--- src/rtl/alarm_melody_sequencer_if.sv ---
// Control/status bundle between the alarm logic and the melody sequencer.
// The alarm side is the master; the sequencer is the slave.
interface alarm_melody_sequencer_if;
    logic        start;
    logic        stop;
    logic [21:0] tone;
    logic        mute;
    logic        playing;
    logic [2:0]  note_idx;
    logic        done;

    modport master (
        output start, stop,
        input  tone, mute, playing, note_idx, done
    );

    modport slave (
        input  start, stop,
        output tone, mute, playing, note_idx, done
    );
endinterface

--- src/rtl/alarm_melody_sequencer.sv ---
// Eight-note alarm melody sequencer driving the tone generator's half-period word.
// Define ALARM_REPEAT_LIMIT_EN to auto-stop after REPEATS loops with a done pulse.
module alarm_melody_sequencer #(
    parameter int unsigned BEAT_CYCLES = 12_500_000,
    parameter int unsigned GAP_CYCLES  = 1_250_000,
    parameter int unsigned REPEATS     = 4
) (
    input  logic                     clk,
    input  logic                     rst,
    alarm_melody_sequencer_if.slave  bus
);
    typedef enum logic [1:0] {
        S_IDLE,
        S_NOTE,
        S_GAP
    } state_e;

    localparam logic [23:0] BEAT_LAST = 24'(BEAT_CYCLES - 1);
    localparam logic [23:0] GAP_LAST  = 24'(GAP_CYCLES - 1);

    function automatic logic [21:0] rom_tone(input logic [2:0] idx);
        case (idx)
            3'd0:    rom_tone = 22'd47777;
            3'd1:    rom_tone = 22'd37920;
            3'd2:    rom_tone = 22'd31887;
            3'd3:    rom_tone = 22'd23888;
            3'd5:    rom_tone = 22'd31887;
            3'd6:    rom_tone = 22'd23888;
            default: rom_tone = 22'd0;
        endcase
    endfunction

    function automatic logic [1:0] rom_beats(input logic [2:0] idx);
        case (idx)
            3'd3, 3'd6: rom_beats = 2'd2;
            3'd7:       rom_beats = 2'd3;
            default:    rom_beats = 2'd1;
        endcase
    endfunction

    state_e      state_q;
    logic [2:0]  idx_q;
    logic [21:0] tone_q;
    logic        mute_q;
    logic        playing_q;
    logic [23:0] beat_cnt_q;
    logic [1:0]  beat_num_q;

    logic [2:0]  next_idx;
    logic [21:0] next_tone;
    logic        beat_end;
    logic        note_end;
    logic        gap_end;
    logic        advance;
    logic        last_loop;

    // idx 7 + 1 wraps to 0 in three bits, which is exactly the melody restart.
    assign next_idx  = idx_q + 3'd1;
    assign next_tone = rom_tone(next_idx);
    assign beat_end  = (beat_cnt_q == BEAT_LAST);
    assign note_end  = beat_end && (beat_num_q == rom_beats(idx_q) - 2'd1);
    assign gap_end   = (beat_cnt_q == GAP_LAST);

    always_comb begin
        advance = 1'b0;
        case (state_q)
            S_NOTE:  advance = note_end && (GAP_CYCLES == 0);
            S_GAP:   advance = gap_end;
            default: advance = 1'b0;
        endcase
    end

`ifdef ALARM_REPEAT_LIMIT_EN
    logic [7:0] loop_q;
    logic       done_q;
    logic       wrap;

    assign wrap      = (idx_q == 3'd7);
    assign last_loop = wrap && ((loop_q + 8'd1) == 8'(REPEATS));

    always_ff @(posedge clk) begin
        if (rst) begin
            loop_q <= 8'd0;
            done_q <= 1'b0;
        end else begin
            done_q <= 1'b0;
            if (bus.stop || state_q == S_IDLE) begin
                loop_q <= 8'd0;
            end else if (advance && wrap) begin
                if (last_loop) begin
                    loop_q <= 8'd0;
                    done_q <= 1'b1;
                end else begin
                    loop_q <= loop_q + 8'd1;
                end
            end
        end
    end

    assign bus.done = done_q;
`else
    assign last_loop = 1'b0;
    assign bus.done  = 1'b0;
`endif

    // NOTE: reset is synchronous and every register here is state, so all use
    // non-blocking assignments; the melody ROM is pure logic and needs no reset.
    always_ff @(posedge clk) begin
        if (rst) begin
            state_q    <= S_IDLE;
            idx_q      <= 3'd0;
            tone_q     <= 22'd0;
            mute_q     <= 1'b1;
            playing_q  <= 1'b0;
            beat_cnt_q <= 24'd0;
            beat_num_q <= 2'd0;
        end else if (bus.stop) begin
            state_q    <= S_IDLE;
            idx_q      <= 3'd0;
            tone_q     <= 22'd0;
            mute_q     <= 1'b1;
            playing_q  <= 1'b0;
            beat_cnt_q <= 24'd0;
            beat_num_q <= 2'd0;
        end else begin
            case (state_q)
                S_IDLE: begin
                    if (bus.start) begin
                        state_q    <= S_NOTE;
                        idx_q      <= 3'd0;
                        tone_q     <= rom_tone(3'd0);
                        mute_q     <= (rom_tone(3'd0) == 22'd0);
                        playing_q  <= 1'b1;
                        beat_cnt_q <= 24'd0;
                        beat_num_q <= 2'd0;
                    end
                end
                default: begin
                    if (advance && last_loop) begin
                        state_q    <= S_IDLE;
                        idx_q      <= 3'd0;
                        tone_q     <= 22'd0;
                        mute_q     <= 1'b1;
                        playing_q  <= 1'b0;
                        beat_cnt_q <= 24'd0;
                        beat_num_q <= 2'd0;
                    end else if (advance) begin
                        state_q    <= S_NOTE;
                        idx_q      <= next_idx;
                        tone_q     <= next_tone;
                        mute_q     <= (next_tone == 22'd0);
                        beat_cnt_q <= 24'd0;
                        beat_num_q <= 2'd0;
                    end else if (state_q == S_NOTE && note_end) begin
                        // Tone word holds through the gap; only the mute qualifier drops.
                        state_q    <= S_GAP;
                        mute_q     <= 1'b1;
                        beat_cnt_q <= 24'd0;
                        beat_num_q <= 2'd0;
                    end else if (state_q == S_NOTE && beat_end) begin
                        beat_cnt_q <= 24'd0;
                        beat_num_q <= beat_num_q + 2'd1;
                    end else begin
                        beat_cnt_q <= beat_cnt_q + 24'd1;
                    end
                end
            endcase
        end
    end

    assign bus.tone     = tone_q;
    assign bus.mute     = mute_q;
    assign bus.playing  = playing_q;
    assign bus.note_idx = idx_q;
endmodule
--- src/flat_wrapper.sv ---
// flat-port wrapper written by rule: the top's interface ports become plain ports
module alarm_melody_sequencer_flat 
#(
    parameter int unsigned BEAT_CYCLES = 12_500_000,
    parameter int unsigned GAP_CYCLES  = 1_250_000,
    parameter int unsigned REPEATS     = 4
)
  (clk, rst, bus_start, bus_stop, bus_tone, bus_mute, bus_playing, bus_note_idx, bus_done);
  alarm_melody_sequencer_if bus_i ();
  input  logic clk;
  input  logic rst;
  input wire logic [$bits(bus_i.start)-1:0] bus_start;
  input wire logic [$bits(bus_i.stop)-1:0] bus_stop;
  output wire logic [$bits(bus_i.tone)-1:0] bus_tone;
  output wire logic [$bits(bus_i.mute)-1:0] bus_mute;
  output wire logic [$bits(bus_i.playing)-1:0] bus_playing;
  output wire logic [$bits(bus_i.note_idx)-1:0] bus_note_idx;
  output wire logic [$bits(bus_i.done)-1:0] bus_done;
  assign bus_i.start = bus_start;
  assign bus_i.stop = bus_stop;
  assign bus_tone = bus_i.tone;
  assign bus_mute = bus_i.mute;
  assign bus_playing = bus_i.playing;
  assign bus_note_idx = bus_i.note_idx;
  assign bus_done = bus_i.done;
  alarm_melody_sequencer #(.BEAT_CYCLES(BEAT_CYCLES), .GAP_CYCLES(GAP_CYCLES), .REPEATS(REPEATS)) u_core (.clk(clk), .rst(rst), .bus(bus_i));
endmodule
--- config.mk ---
export PLATFORM = ihp-sg13g2
export DESIGN_NAME = alarm_melody_sequencer_flat
export DESIGN_NICKNAME = d
export VERILOG_FILES = /design/src/rtl/alarm_melody_sequencer_if.sv /design/src/rtl/alarm_melody_sequencer.sv /design/src/flat_wrapper.sv
export SDC_FILE = /design/constraint.sdc
export NUM_CORES = 1
export LEC_CHECK = 0
export BUFFER_PORTS_ARGS = -buffer_cell sg13g2_buf_2
export CAP_MARGIN = 20
export CORE_MARGIN = 22
export CORE_UTILIZATION = 55
export CTS_BUF_LIST = sg13g2_buf_2
export DETAILED_ROUTE_END_ITERATION = 12
export GPL_ROUTABILITY_DRIVEN = 0
export MAX_ROUTING_LAYER = Metal4
export PLACE_DENSITY_LB_ADDON = 0.3
export SKIP_LAST_GASP = 1
export SLEW_MARGIN = 30
export SYNTH_ARGS = -nofsm -noshare
export SYNTH_HDL_FRONTEND = slang
export SYNTH_SLANG_ARGS = --single-unit
--- constraint.sdc ---
create_clock -name clk -period 2.1 [get_ports clk]
set_clock_uncertainty 0.05 [all_clocks]
set_input_delay 0.21 -clock clk [delete_from_list [all_inputs] [get_ports clk]]
set_output_delay 0.21 -clock clk [all_outputs]
set_load 0.02 [all_outputs]
=== Word level (Yosys, flattened, before mapping) ===
Index checks and enable logic that the tools add are counted.

* Memory bits (read-only): 0
* Memory bits (writable): 0
* Word-level logic and storage cells: 71
* Register bits: 55
* Output and inout port bits: 28
* Input bits: 4
* Memories kept: 0
* Bits in latches: 0

* Shift-type cells: 0
* Mux-type cells: 29
* Bitwise logic cells: 0
* $lt $le $gt $ge: 0
* $add $sub $neg: 4
* Reduce and logical (&&, ||, !) cells: 17
* Multipliers: 0
* Divide/modulo/power cells: 0
* Equal/unequal tests: 14

{| class="wikitable"
|+ Operators with widths
! kind !! count
|-
| 24-bit 2-to-1 mux || 5
|-
| 22-bit 2-to-1 mux || 3
|-
| 16-bit one-hot mux with 4 select lines || 1
|-
| 24-bit by 1-bit adder with 24-bit output, second input constant || 1
|-
| 24-bit by 21-bit == test with 1-bit output, second input constant || 1
|-
| 24-bit == test, second input constant || 1
|-
| 22-bit logical NOT || 1
|-
| 2-bit 2-to-1 mux || 9
|-
| 3-bit == test, second input constant || 4
|-
| 3-bit by 2-bit == test with 1-bit output, second input constant || 3
|-
| 3-bit 2-to-1 mux || 3
|-
| 2-bit AND reduction || 4
|-
| 2-bit OR reduction || 4
|-
| 1-bit 2-to-1 mux || 7
|-
| 2-bit one-hot mux with 2 select lines || 1
|-
| 4-bit nonzero test || 1
|-
| 3-bit by 1-bit adder with 3-bit output, second input constant || 1
|-
| 3-bit by 1-bit == test with 1-bit output, second input constant || 1
|-
| 1-bit logical AND || 3
|-
| 3-bit logical NOT || 1
|-
| 3-bit nonzero test || 1
|-
| 2-bit by 1-bit adder with 2-bit output, second input constant || 1
|-
| 2-bit by 1-bit == test with 1-bit output, second input constant || 1
|-
| 2-bit == test || 1
|-
| 5 further kinds || 5
|}

=== Logic depth before layout (Yosys ltp) ===
Gate-level depths: netlist of the first run.

* Depth after elaboration: 10
* Mapped depth: 7

=== Worst setup path before layout of the first run ===
Ideal clock, no wire load.

* Path type: flip-flop to flip-flop
* Start point: register u_core.beat_cnt_q[0]
* End point: register u_core.tone_q[13] (netlist: u_core.bus.tone[13])
* Buffers on the path: 1
* Period minus slack after synthesis: 1.267 ns
* Path slack: 0.833 ns
* Setup time: 0.124 ns
* Cell stages (with the launch flop): 7
* Data arrival time: 1.092 ns
* Cells stage by stage: dfrbpq_1 nand4_1 nor2_2 and4_2 buf_8 mux2_1 a21oi_2

* Longest elaborated chain between the ends: 4

{| class="wikitable"
|+ RTL lines
! item !! line !! text
|-
| from (decl) || alarm_melody_sequencer.sv:46 || <nowiki>logic [23:0] beat_cnt_q;</nowiki>
|-
| from (signal assigned) || alarm_melody_sequencer.sv:164 || <nowiki>beat_cnt_q <= beat_cnt_q + 24'd1;</nowiki>
|-
| 24-bit by 21-bit == test with 1-bit output || alarm_melody_sequencer.sv:62 || <nowiki>assign gap_end = (beat_cnt_q == GAP_LAST);</nowiki>
|-
| 1-bit 2-to-1 mux || alarm_melody_sequencer.sv:66 || <nowiki>case (state_q)</nowiki>
|-
| 2-bit nonzero test (no source line) || n/a ||
|-
| 2-bit AND reduction (no source line) || n/a ||
|-
| to (signal assigned) || alarm_melody_sequencer.sv:131 || <nowiki>tone_q <= rom_tone(3'd0);</nowiki>
|-
| to (signal assigned) || alarm_melody_sequencer.sv:150 || <nowiki>tone_q <= next_tone;</nowiki>
|-
| to (decl) || alarm_melody_sequencer.sv:43 || <nowiki>logic [21:0] tone_q;</nowiki>
|}

Every way passes these cells.
A chain may end at the register's enable or synchronous reset.

=== Worst setup path in the final report of the first run ===
* Start point: register u_core.beat_cnt_q[0]
* End point: register u_core.state_q[0]

* Longest elaborated chain between the ends: 5
* Elaborated cells on any way between the ends: 9

{| class="wikitable"
|+ RTL lines
! item !! line !! text
|-
| 24-bit == test || alarm_melody_sequencer.sv:60 || <nowiki>assign beat_end = (beat_cnt_q == BEAT_LAST);</nowiki>
|-
| 1-bit logical AND || alarm_melody_sequencer.sv:61 || <nowiki>assign note_end = beat_end && (beat_num_q == rom_beats(idx_q) - 2'd1);</nowiki>
|-
| 1-bit logical AND || alarm_melody_sequencer.sv:154 || <nowiki>end else if (state_q == S_NOTE && note_end) begin</nowiki>
|-
| 3-bit nonzero test (no source line) || n/a ||
|-
| 2-bit AND reduction (no source line) || n/a ||
|-
| to (signal assigned) || alarm_melody_sequencer.sv:140 || <nowiki>state_q <= S_IDLE;</nowiki>
|-
| to (signal assigned) || alarm_melody_sequencer.sv:148 || <nowiki>state_q <= S_NOTE;</nowiki>
|-
| to (signal assigned) || alarm_melody_sequencer.sv:156 || <nowiki>state_q <= S_GAP;</nowiki>
|-
| to (decl) || alarm_melody_sequencer.sv:41 || <nowiki>state_e state_q;</nowiki>
|}

Parallel ways exist; a longest one is shown, timed or not.

==> impl_metrics.yaml, run 1 <==
pwr:
  p_leak_nw: 212
  ir_drop_mv: 5.90
  p_per_area_nw_per_um2: 276
sta:
  drv_fanout: 0
  relSlewSlack: 0.838
  fin_setup_tns_ns: 0
  worstMarginPinSlew_ns: 0.406
  hold_viol_final: 0
  fmax_mhz: 568
  min_period_over_period: 0.838
  rsz0062_at_grt: "no"
  post-route-min-period_ns: 1.76
  drv_slew: 0
  setup_violations: 0
clocking:
  cts_tree: "done"
  cts_resized: 0
  worst_skew_pair.late_latency_ns: 0.26
  clkSinkCount: 42
  clk_pin_slew_ns: 0.07
  htreeDepth: 3
  clk_path_buf_depth: 2
  cts_buffers: 9
  root_buffer: "buf_2"
  cts_setup_buffers: 0
  holdBufCountCts: 0
synth:
  ys_seq_area_frac: 0.442
  synth_top_flop_cell: "dfrbpq_1"
  synth_area_leaders: "dfrbpq_1 44%, nor2_1 4.8%, nand2_1 3.9%"
  ys_warn_count: 1
  syn_inst: 311
  netlist.area_leader.share: 0.442
  synth_area_um2: 4650
  synth_area_leader_cell: "dfrbpq_1"
  post_synth_num_cell_types: 38
  avgSynthCellArea_um2: 15.0
  yosys_register_bits: 42
routing:
  drt_wl_total_um: 8620
  viasPerCell: 5.95
  vias: 2286
  drtAntennaViolNets: 0
  wl_metal4_um: 311
  wl_per_cell_um: 22.4
  wl_metal2_um: 4430
  drc: 0
  metal3_wirelength_um: 3870
  drt_iter0_drc: 152
  dr.pass1.iters: 4
floorplan:
  die_y_um: 136
  num_tap_cells: 0
  core_area_um2: 8320
  die_area_um2: 18500
  ioPinCount: 32
  die-width_um: 136
  row_count: 24
  start_util: 0.560
status:
  status: "finished, final reports clean"
flow_run:
  drv_cap: 0
worst_setup_path:
  crit_arrival_ns: 1.84
  end_kind: "flop"
  max_stage_delay_ns: 0.36
  crit_chain: "nand4_1 > nor2_2 > nand4_1 > buf_1 > buf_1 > nand3b_1 > and3_1"
  start_kind: "flop"
  crit_slowest_cell: "nand4_1"
  path_max_fanout: 8
  required_ns: 2.18
  critical_path_class: "reg2reg"
final_layout:
  final_cell_mix: "42 x dfrbpq_1, 42 x tiehi, 33 x buf_2"
  fin_cells: 384
  antennaDiodeCount: 0
  synthToLayoutAreaGrowth_pct: 11.7
  nets: 384
  layout-drive-gt1-share: 0.109
placed_design:
  port_buffers: 24
  hpwl_um: 6760
  place_inst: 369
grt:
  metal3_usage: 0.103
  grt_use_metal4: 0.000788
  grt_usage: 0.0946
  grt_max_degree: 9
  grt_pass1_vias: 2293
  overflow: 0
  grt_pass1_wl_um: 13800
  grt_util_metal2: 0.177
  grt_antenna_before_repair: 0
  grt.busiest_layer: "Metal2"
hold_path:
  hold_path.class: "in2reg"
## metrics by stage
stage / utilization / hold slack, ns / worst slack, ns / power (W) / instance area [µm²]
2_1_floorplan: - / 0.247 / 0.833 / 0.00116 / 5000
3_3_place_gp: 0.611 / 0.238 / 0.504 / 0.00118 / 5080
3_5_place_dp: 0.611 / 0.239 / 0.423 / 0.00118 / 5080
4_1_cts: 0.625 / 0.174 / 0.400 / 0.00144 / 5200
5_1_grt: 0.625 / 0.177 / 0.233 / 0.00148 / 5200
6_report: 0.625 / 0.188 / 0.341 / 0.00143 / 5200
## metal layers
layer | vias up | share of wire
Metal5 | - | 0
Metal4 | 0 | 0.036
Metal3 | 56 | 0.45
Metal2 | 1040 | 0.51
Metal1 | 1190 | -
## synthesized netlist by cell type (7+ instances only)
cell type,count
a21oi_1,15
and2_1,8
buf_1,23
dfrbpq_1,42
inv_1,14
nand2_1,25
nand2b_1,8
nand3_1,19
nand3b_1,7
nand4_1,16
nor2_1,31
nor3_1,16
o21ai_1,14
or2_1,7
xnor2_1,7
xor2_1,8
## power by group
part	internal, W	total (W)	switching [W]
clock	0.0000934	0.000275	0.000181
sequential	0.00108	0.00109	0.00000519
combinational	0.0000189	0.0000717	0.0000528
## sequential cells by signal, indices dropped and copies added, names as in the netlist
| register | flops |
|---|---|
| u_core.bus.tone | 9 |
| u_core.bus.note_idx | 3 |
| u_core.bus.playing | 1 |
| u_core.beat_cnt_q | 24 |
| u_core.beat_num_q | 2 |
| u_core.state_q | 2 |
| u_core.bus.mute | 1 |
## critical path: cells and delay by family, from the launching register on
kind | cells | cell delay (ns)
buf+inv | 2 | 0.36
flops | 1 | 0.27
simple gates | 5 | 0.96
## final timing paths
| kind | startpoint | endpoint | slack [ns] | depth (start not counted) |
|---|---|---|---|---|
| setup / recovery | u_core.beat_cnt_q[0] | u_core.state_q[0] | 0.34 | 7 |
| hold reg to reg | u_core.bus.playing | u_core.bus.playing | 0.25 | 2 |
| hold / removal | rst | u_core.state_q[0] | 0.19 | 3 |
| setup reg to reg | u_core.beat_cnt_q[0] | u_core.state_q[0] | 0.34 | 7 |
## cell type report
class | instances | area [µm²]
Clock inverter | 6 | 32.7
Sequential cell | 42 | 2060
Multi-Input combinational cell | 224 | 2260
Clock buffer | 9 | 81.6
Fill cell | 443 | 3120
Timing Repair Buffer | 40 | 334
Tie cell | 49 | 356
Inverter | 14 | 76.2
## cell families (layout without fill, tap and decap cells)
logic type / Yosys count / in the layout / synth area share
simple gates: 167 / 167 / 0.341
flops: 42 / 42 / 0.442
compound gates: 37 / 37 / 0.0779
other cells: 2 / 49 / 0.00312
mux: 5 / 5 / 0.0195
buf+inv: 43 / 69 / 0.0694
xor+xnor: 15 / 15 / 0.0468
Note: power is estimated with default switching activity, not from simulation.
==> inputs of run 2 (changes only) <==
--- a/config.mk
+++ b/config.mk
@@ -8,7 +8,7 @@
 export BUFFER_PORTS_ARGS = -buffer_cell sg13g2_buf_2
 export CAP_MARGIN = 20
 export CORE_MARGIN = 22
-export CORE_UTILIZATION = 55
+export CORE_UTILIZATION = 54
 export CTS_BUF_LIST = sg13g2_buf_2
 export DETAILED_ROUTE_END_ITERATION = 12
 export GPL_ROUTABILITY_DRIVEN = 0
==> constraint.sdc (replaced) <==
create_clock -name clk -period 1.6 [get_ports clk]
set_clock_uncertainty 0.05 [all_clocks]
set_input_delay 0.16 -clock clk [delete_from_list [all_inputs] [get_ports clk]]
set_output_delay 0.16 -clock clk [all_outputs]
set_load 0.02 [all_outputs]
==> run 2 against run 1 <==
Compared with the run above:
- critical path depth decreased by 1
- count of clock-buffer cells in the layout is the same
- routed wire length is 2.1% higher
- power up 32%
- clock power is 33% higher
- register-to-register slack lost 0.29 ns
- setup slack worse by 0.29 ns
- sequential power up 31%
- critical path type unchanged
==> impl_metrics.yaml, run 2 (synthesis gave the netlist of run 1 again) <==
pwr:
  p_sw_w: 0.000318
  ir_drop_mv: 2.96
  p_sw_frac: 0.169
  p_per_area_nw_per_um2: 358
  combPwrFrac: 0.050
  clockPowerShare: 0.193
  internal_power_w: 0.00157
  pwr-share-seq: 0.756
  p_leak_nw: 212
sta:
  setup_slack_ns: 0.0546
  fmax_mhz: 647
  post-route-min-period_ns: 1.55
  hold_viol_final: 0
  worstMarginPinSlew_ns: 0.270
  setup_violations: 0
  drv_slew: 0
  min_period_over_period: 0.966
  relSlewSlack: 0.893
  drv_fanout: 0
  hold_ws_ns: 0.151
  fin_setup_tns_ns: 0
clocking:
  worst_skew_pair.late_latency_ns: 0.26
  clk_path_buf_depth: 2
  clk_pin_slew_ns: 0.08
  htreeDepth: 3
  cts_tree: "done"
  clkSinkCount: 42
  cts_buffers: 9
  root_buffer: "buf_2"
worst_setup_path:
  reg2reg_slack_ns: 0.05
  end_kind: "flop"
  crit_chain: "nand2_1 > nor4_1 > nand4_1 > buf_1 > mux2_1 > o21ai_1"
  max_stage_delay_ns: 0.27
  critical_path_class: "reg2reg"
  required_ns: 1.67
  path_max_fanout: 7
  crit_slowest_cell: "nand4_1"
  start_kind: "flop"
  crit_arrival_ns: 1.62
final_layout:
  largest_reg_flops: 24
  regMostFlops: "u_core.beat_cnt_q"
  final_core_util: 0.627
  nets: 394
  synthToLayoutAreaGrowth_pct: 13.2
  layout-drive-gt1-share: 0.107
  postLayoutCellArea_um2: 5270
  antennaDiodeCount: 0
  final_cell_mix: "42 x dfrbpq_1, 42 x tiehi, 33 x buf_2"
routing:
  metal3_wirelength_um: 3870
  vias: 2376
  top_layer: "Metal4"
  drtAntennaViolNets: 0
  wl_metal4_um: 349
  wl_metal2_um: 4570
  wl_per_cell_um: 22.3
  drt_wl_total_um: 8800
  dr.pass1.iters: 4
  drt_iter0_drc: 80
  viasPerCell: 6.03
  drc: 0
status:
  status: "finished, final reports clean"
flow_run:
  drv_cap: 0
placed_design:
  hpwl_um: 6850
  place_area_um2: 5130
  port_buffers: 24
  place_ws_ns: 0.102
floorplan:
  start_util: 0.554
  num_tap_cells: 0
  core_area_um2: 8400
  row_count: 24
  ioPinCount: 32
  die_area_um2: 18700
  die-width_um: 137
  die_y_um: 137
hold_path:
  hold_path.class: "in2reg"
grt:
  grt_pass1_vias: 2383
  grt_pass1_wl_um: 14400
  grt_antenna_before_repair: 0
  overflow: 0
  grt_usage: 0.0915
  grt_max_degree: 9
==> run 2: final timing paths <==
kind                         from  depth (start not counted)                     end
min reg2reg    u_core.bus.playing                          2      u_core.bus.playing
min                           rst                          4    u_core.beat_cnt_q[3]
max reg2reg  u_core.beat_cnt_q[7]                          6  u_core.bus.note_idx[1]
max          u_core.beat_cnt_q[7]                          6  u_core.bus.note_idx[1]
==> run 2: metal layers <==
layer / vias up / track usage
Metal5: - / -
Metal1: 1209 / -
Metal2: 1111 / 0.170
Metal3: 56 / 0.101
Metal4: 0 / 0
==> run 2: cell type report <==
| type | instances | area [µm²] |
|---|---|---|
| flip-flops and latches | 42 | 2060 |
| inverters | 14 | 76.2 |
| clock inverters | 6 | 32.7 |
| repair buffers | 50 | 406 |
| fillers | 443 | 3140 |
| tie cells | 49 | 356 |
| multi-input cells | 224 | 2260 |
| clock buffers | 9 | 81.6 |
==> run 2: what timing repair did <==
item	CTS	global route
endpoints found under the hold margin	0	0
setup buffers	0	3
gates resized for setup	0	0
hold buffers	0	0
setup endpoints to repair	0	4
==> run 2: critical path, delay by kind of cell (launching register included) <==
kind / cells / cell delay (ns)
simple gates: 3 / 0.66
flops: 1 / 0.25
mux: 1 / 0.16
buf+inv: 1 / 0.20
compound gates: 1 / 0.10
==> run 2: power groups by stage <==
stage               Combinational, W  Clock [W]  Sequential [W]
floorplan                  0.0000627          0         0.00146
detailed placement         0.0000920          0         0.00146
global route                0.000107   0.000411         0.00142
CTS                        0.0000927   0.000379         0.00142
finish                     0.0000947   0.000365         0.00143
global placement           0.0000915          0         0.00145
==> run 2: per-stage QoR <==
step,cells,power (W)
after floorplan,358,0.00152
after global placement,376,0.00155
after detailed placement,376,0.00155
after CTS,391,0.00190
after global routing,394,0.00194
final,394,0.00189
==> inputs of run 3 (changes only) <==
--- a/config.mk
+++ b/config.mk
@@ -8,12 +8,12 @@
 export BUFFER_PORTS_ARGS = -buffer_cell sg13g2_buf_2
 export CAP_MARGIN = 20
 export CORE_MARGIN = 22
-export CORE_UTILIZATION = 54
-export CTS_BUF_LIST = sg13g2_buf_2
+export CORE_UTILIZATION = 53
 export DETAILED_ROUTE_END_ITERATION = 12
 export GPL_ROUTABILITY_DRIVEN = 0
 export MAX_ROUTING_LAYER = Metal4
 export PLACE_DENSITY_LB_ADDON = 0.3
+export SETUP_SLACK_MARGIN = 0.5
 export SKIP_LAST_GASP = 1
 export SLEW_MARGIN = 30
 export SYNTH_ARGS = -nofsm -noshare
==> run 3 against run 2 <==
Compared with the run above:
- non-clock buffer count is 60 higher
- clock power is 30% higher
- routed wire length is 20% higher
- hold slack better by 0.018 ns
- global-route usage is 0.87 points higher
- via count is 14% higher
- combinational power is 13% higher
- die area is 1.3% higher
- critical path depth is 3 higher
- critical path type unchanged
- largest cell class unchanged
- largest power group unchanged
- highest routed layer unchanged
==> impl_metrics.yaml, run 3 (synthesis gave the netlist of run 1 again) <==
grt:
  grt_pass1_vias: 2484
  overflow: 0
  grt_usage: 0.100
  grt_max_degree: 9
  grt_antenna_before_repair: 0
  grt_pass1_wl_um: 15700
clocking:
  cts_tree: "done"
  clkSinkCount: 42
  cts_buffers: 9
  clk_path_buf_depth: 2
  htreeDepth: 3
  root_buffer: "buf_4"
  clk_pin_slew_ns: 0.05
  worst_skew_pair.late_latency_ns: 0.23
  holdBufCountCts: 0
floorplan:
  num_tap_cells: 0
  die-width_um: 138
  die_y_um: 138
  die_area_um2: 19000
  start_util: 0.548
  core_area_um2: 8490
  ioPinCount: 32
  row_count: 24
final_layout:
  final_cell_mix: "61 x buf_1, 42 x tiehi, 34 x buf_2"
  layout-drive-gt1-share: 0.264
  final_core_util: 0.739
  nFillCells: 386
  nets: 454
  antennaDiodeCount: 0
  largest_reg_flops: 24
  regMostFlops: "u_core.beat_cnt_q"
  final_common_cell: "buf_1"
  fin_cells: 455
  synthToLayoutAreaGrowth_pct: 34.9
sta:
  worstMarginPinSlew_ns: 0.318
  post-route-min-period_ns: 1.32
  min_period_over_period: 0.826
  fin_setup_tns_ns: 0
  drv_fanout: 0
  setup_violations: 0
  hold_viol_final: 0
  rsz0062_at_grt: "yes"
  relSlewSlack: 0.873
  drv_slew: 0
  fmax_mhz: 756
worst_setup_path:
  critical_path_class: "reg2reg"
  end_kind: "flop"
  start_kind: "flop"
  path_max_fanout: 5
  crit_arrival_ns: 1.39
  required_ns: 1.67
routing:
  dr.pass1.iters: 7
  drc: 0
  vias: 2714
  drt_wl_total_um: 10500
  wl_metal2_um: 5500
  wl_per_cell_um: 23.1
  drt_iter0_drc: 175
  drtAntennaViolNets: 0
  viasPerCell: 5.96
  wl_metal4_um: 921
  metal3_wirelength_um: 4100
placed_design:
  place_inst: 373
  hpwl_um: 6900
  port_buffers: 24
hold_path:
  hold_path.class: "in2reg"
pwr:
  p_per_area_nw_per_um2: 322
  p_leak_nw: 174
  ir_drop_mv: 5.23
status:
  status: "finished, final reports clean"
flow_run:
  drv_cap: 0
[run 3: final timing paths]
kind / from / depth (start not counted) / slack (ns) / to
worst min-delay path: rst / 3 / 0.17 / u_core.bus.note_idx[2]
worst max register to register: u_core.beat_cnt_q[3] / 9 / 0.28 / u_core.state_q[0]
worst min register to register: u_core.bus.playing / 2 / 0.26 / u_core.bus.playing
worst max-delay path: u_core.beat_cnt_q[3] / 9 / 0.28 / u_core.state_q[0]
[run 3: layer usage]
| metal | up-vias | track usage | part of all wire |
|---|---|---|---|
| Metal1 | 1328 | - | - |
| Metal2 | 1228 | 0.199 | 0.52 |
| Metal3 | 158 | 0.0984 | 0.39 |
| Metal4 | 0 | 0.00342 | 0.088 |
| Metal5 | - | - | 0 |
[run 3: stage by stage]
step                      power, W  instance area (µm²)  hold WS (ns)  setup slack (ns)
final                      0.00202                 6280         0.169             0.278
after CTS                  0.00203                 6020         0.130             0.342
after global routing       0.00209                 6280         0.162             0.175
after floorplan            0.00152                 5080         0.247             0.381
after global placement     0.00155                 5170         0.236             0.219
after detailed placement   0.00155                 5170         0.252             0.146
[run 3: cell type report]
class                   count  area (µm²)  area share
clock buffers              10         138      0.0220
multi-input cells         224        2430       0.388
inverters                  14        78.0      0.0124
flip-flops and latches     42        2100       0.334
tie cells                  49         356      0.0567
repair buffers            110        1140       0.181
clock inverters             6        32.7     0.00520
[run 3: where the power goes]
| part | total [W] | switching (W) | internal, W |
|---|---|---|---|
| Clock | 0.000473 | 0.000248 | 0.000225 |
| Sequential | 0.00144 | 0.00000701 | 0.00143 |
| Combinational | 0.000107 | 0.0000773 | 0.0000298 |
[run 3: worst max-delay path, cell delays in order, from the launching register on]
cell	delay [ns]
dfrbpq_2	0.20
nand4_1	0.14
buf_1	0.11
nor2_2	0.07
nand4_1	0.15
buf_4	0.14
buf_1	0.09
buf_8	0.08
nand3b_1	0.05
and3_1	0.12
[run 3: what timing repair did]
item | in CTS | in global routing
setup endpoints to repair | 36 | 39
resized for setup | 54 | 21
pin swaps | 40 | 23
setup buffers | 51 | 15
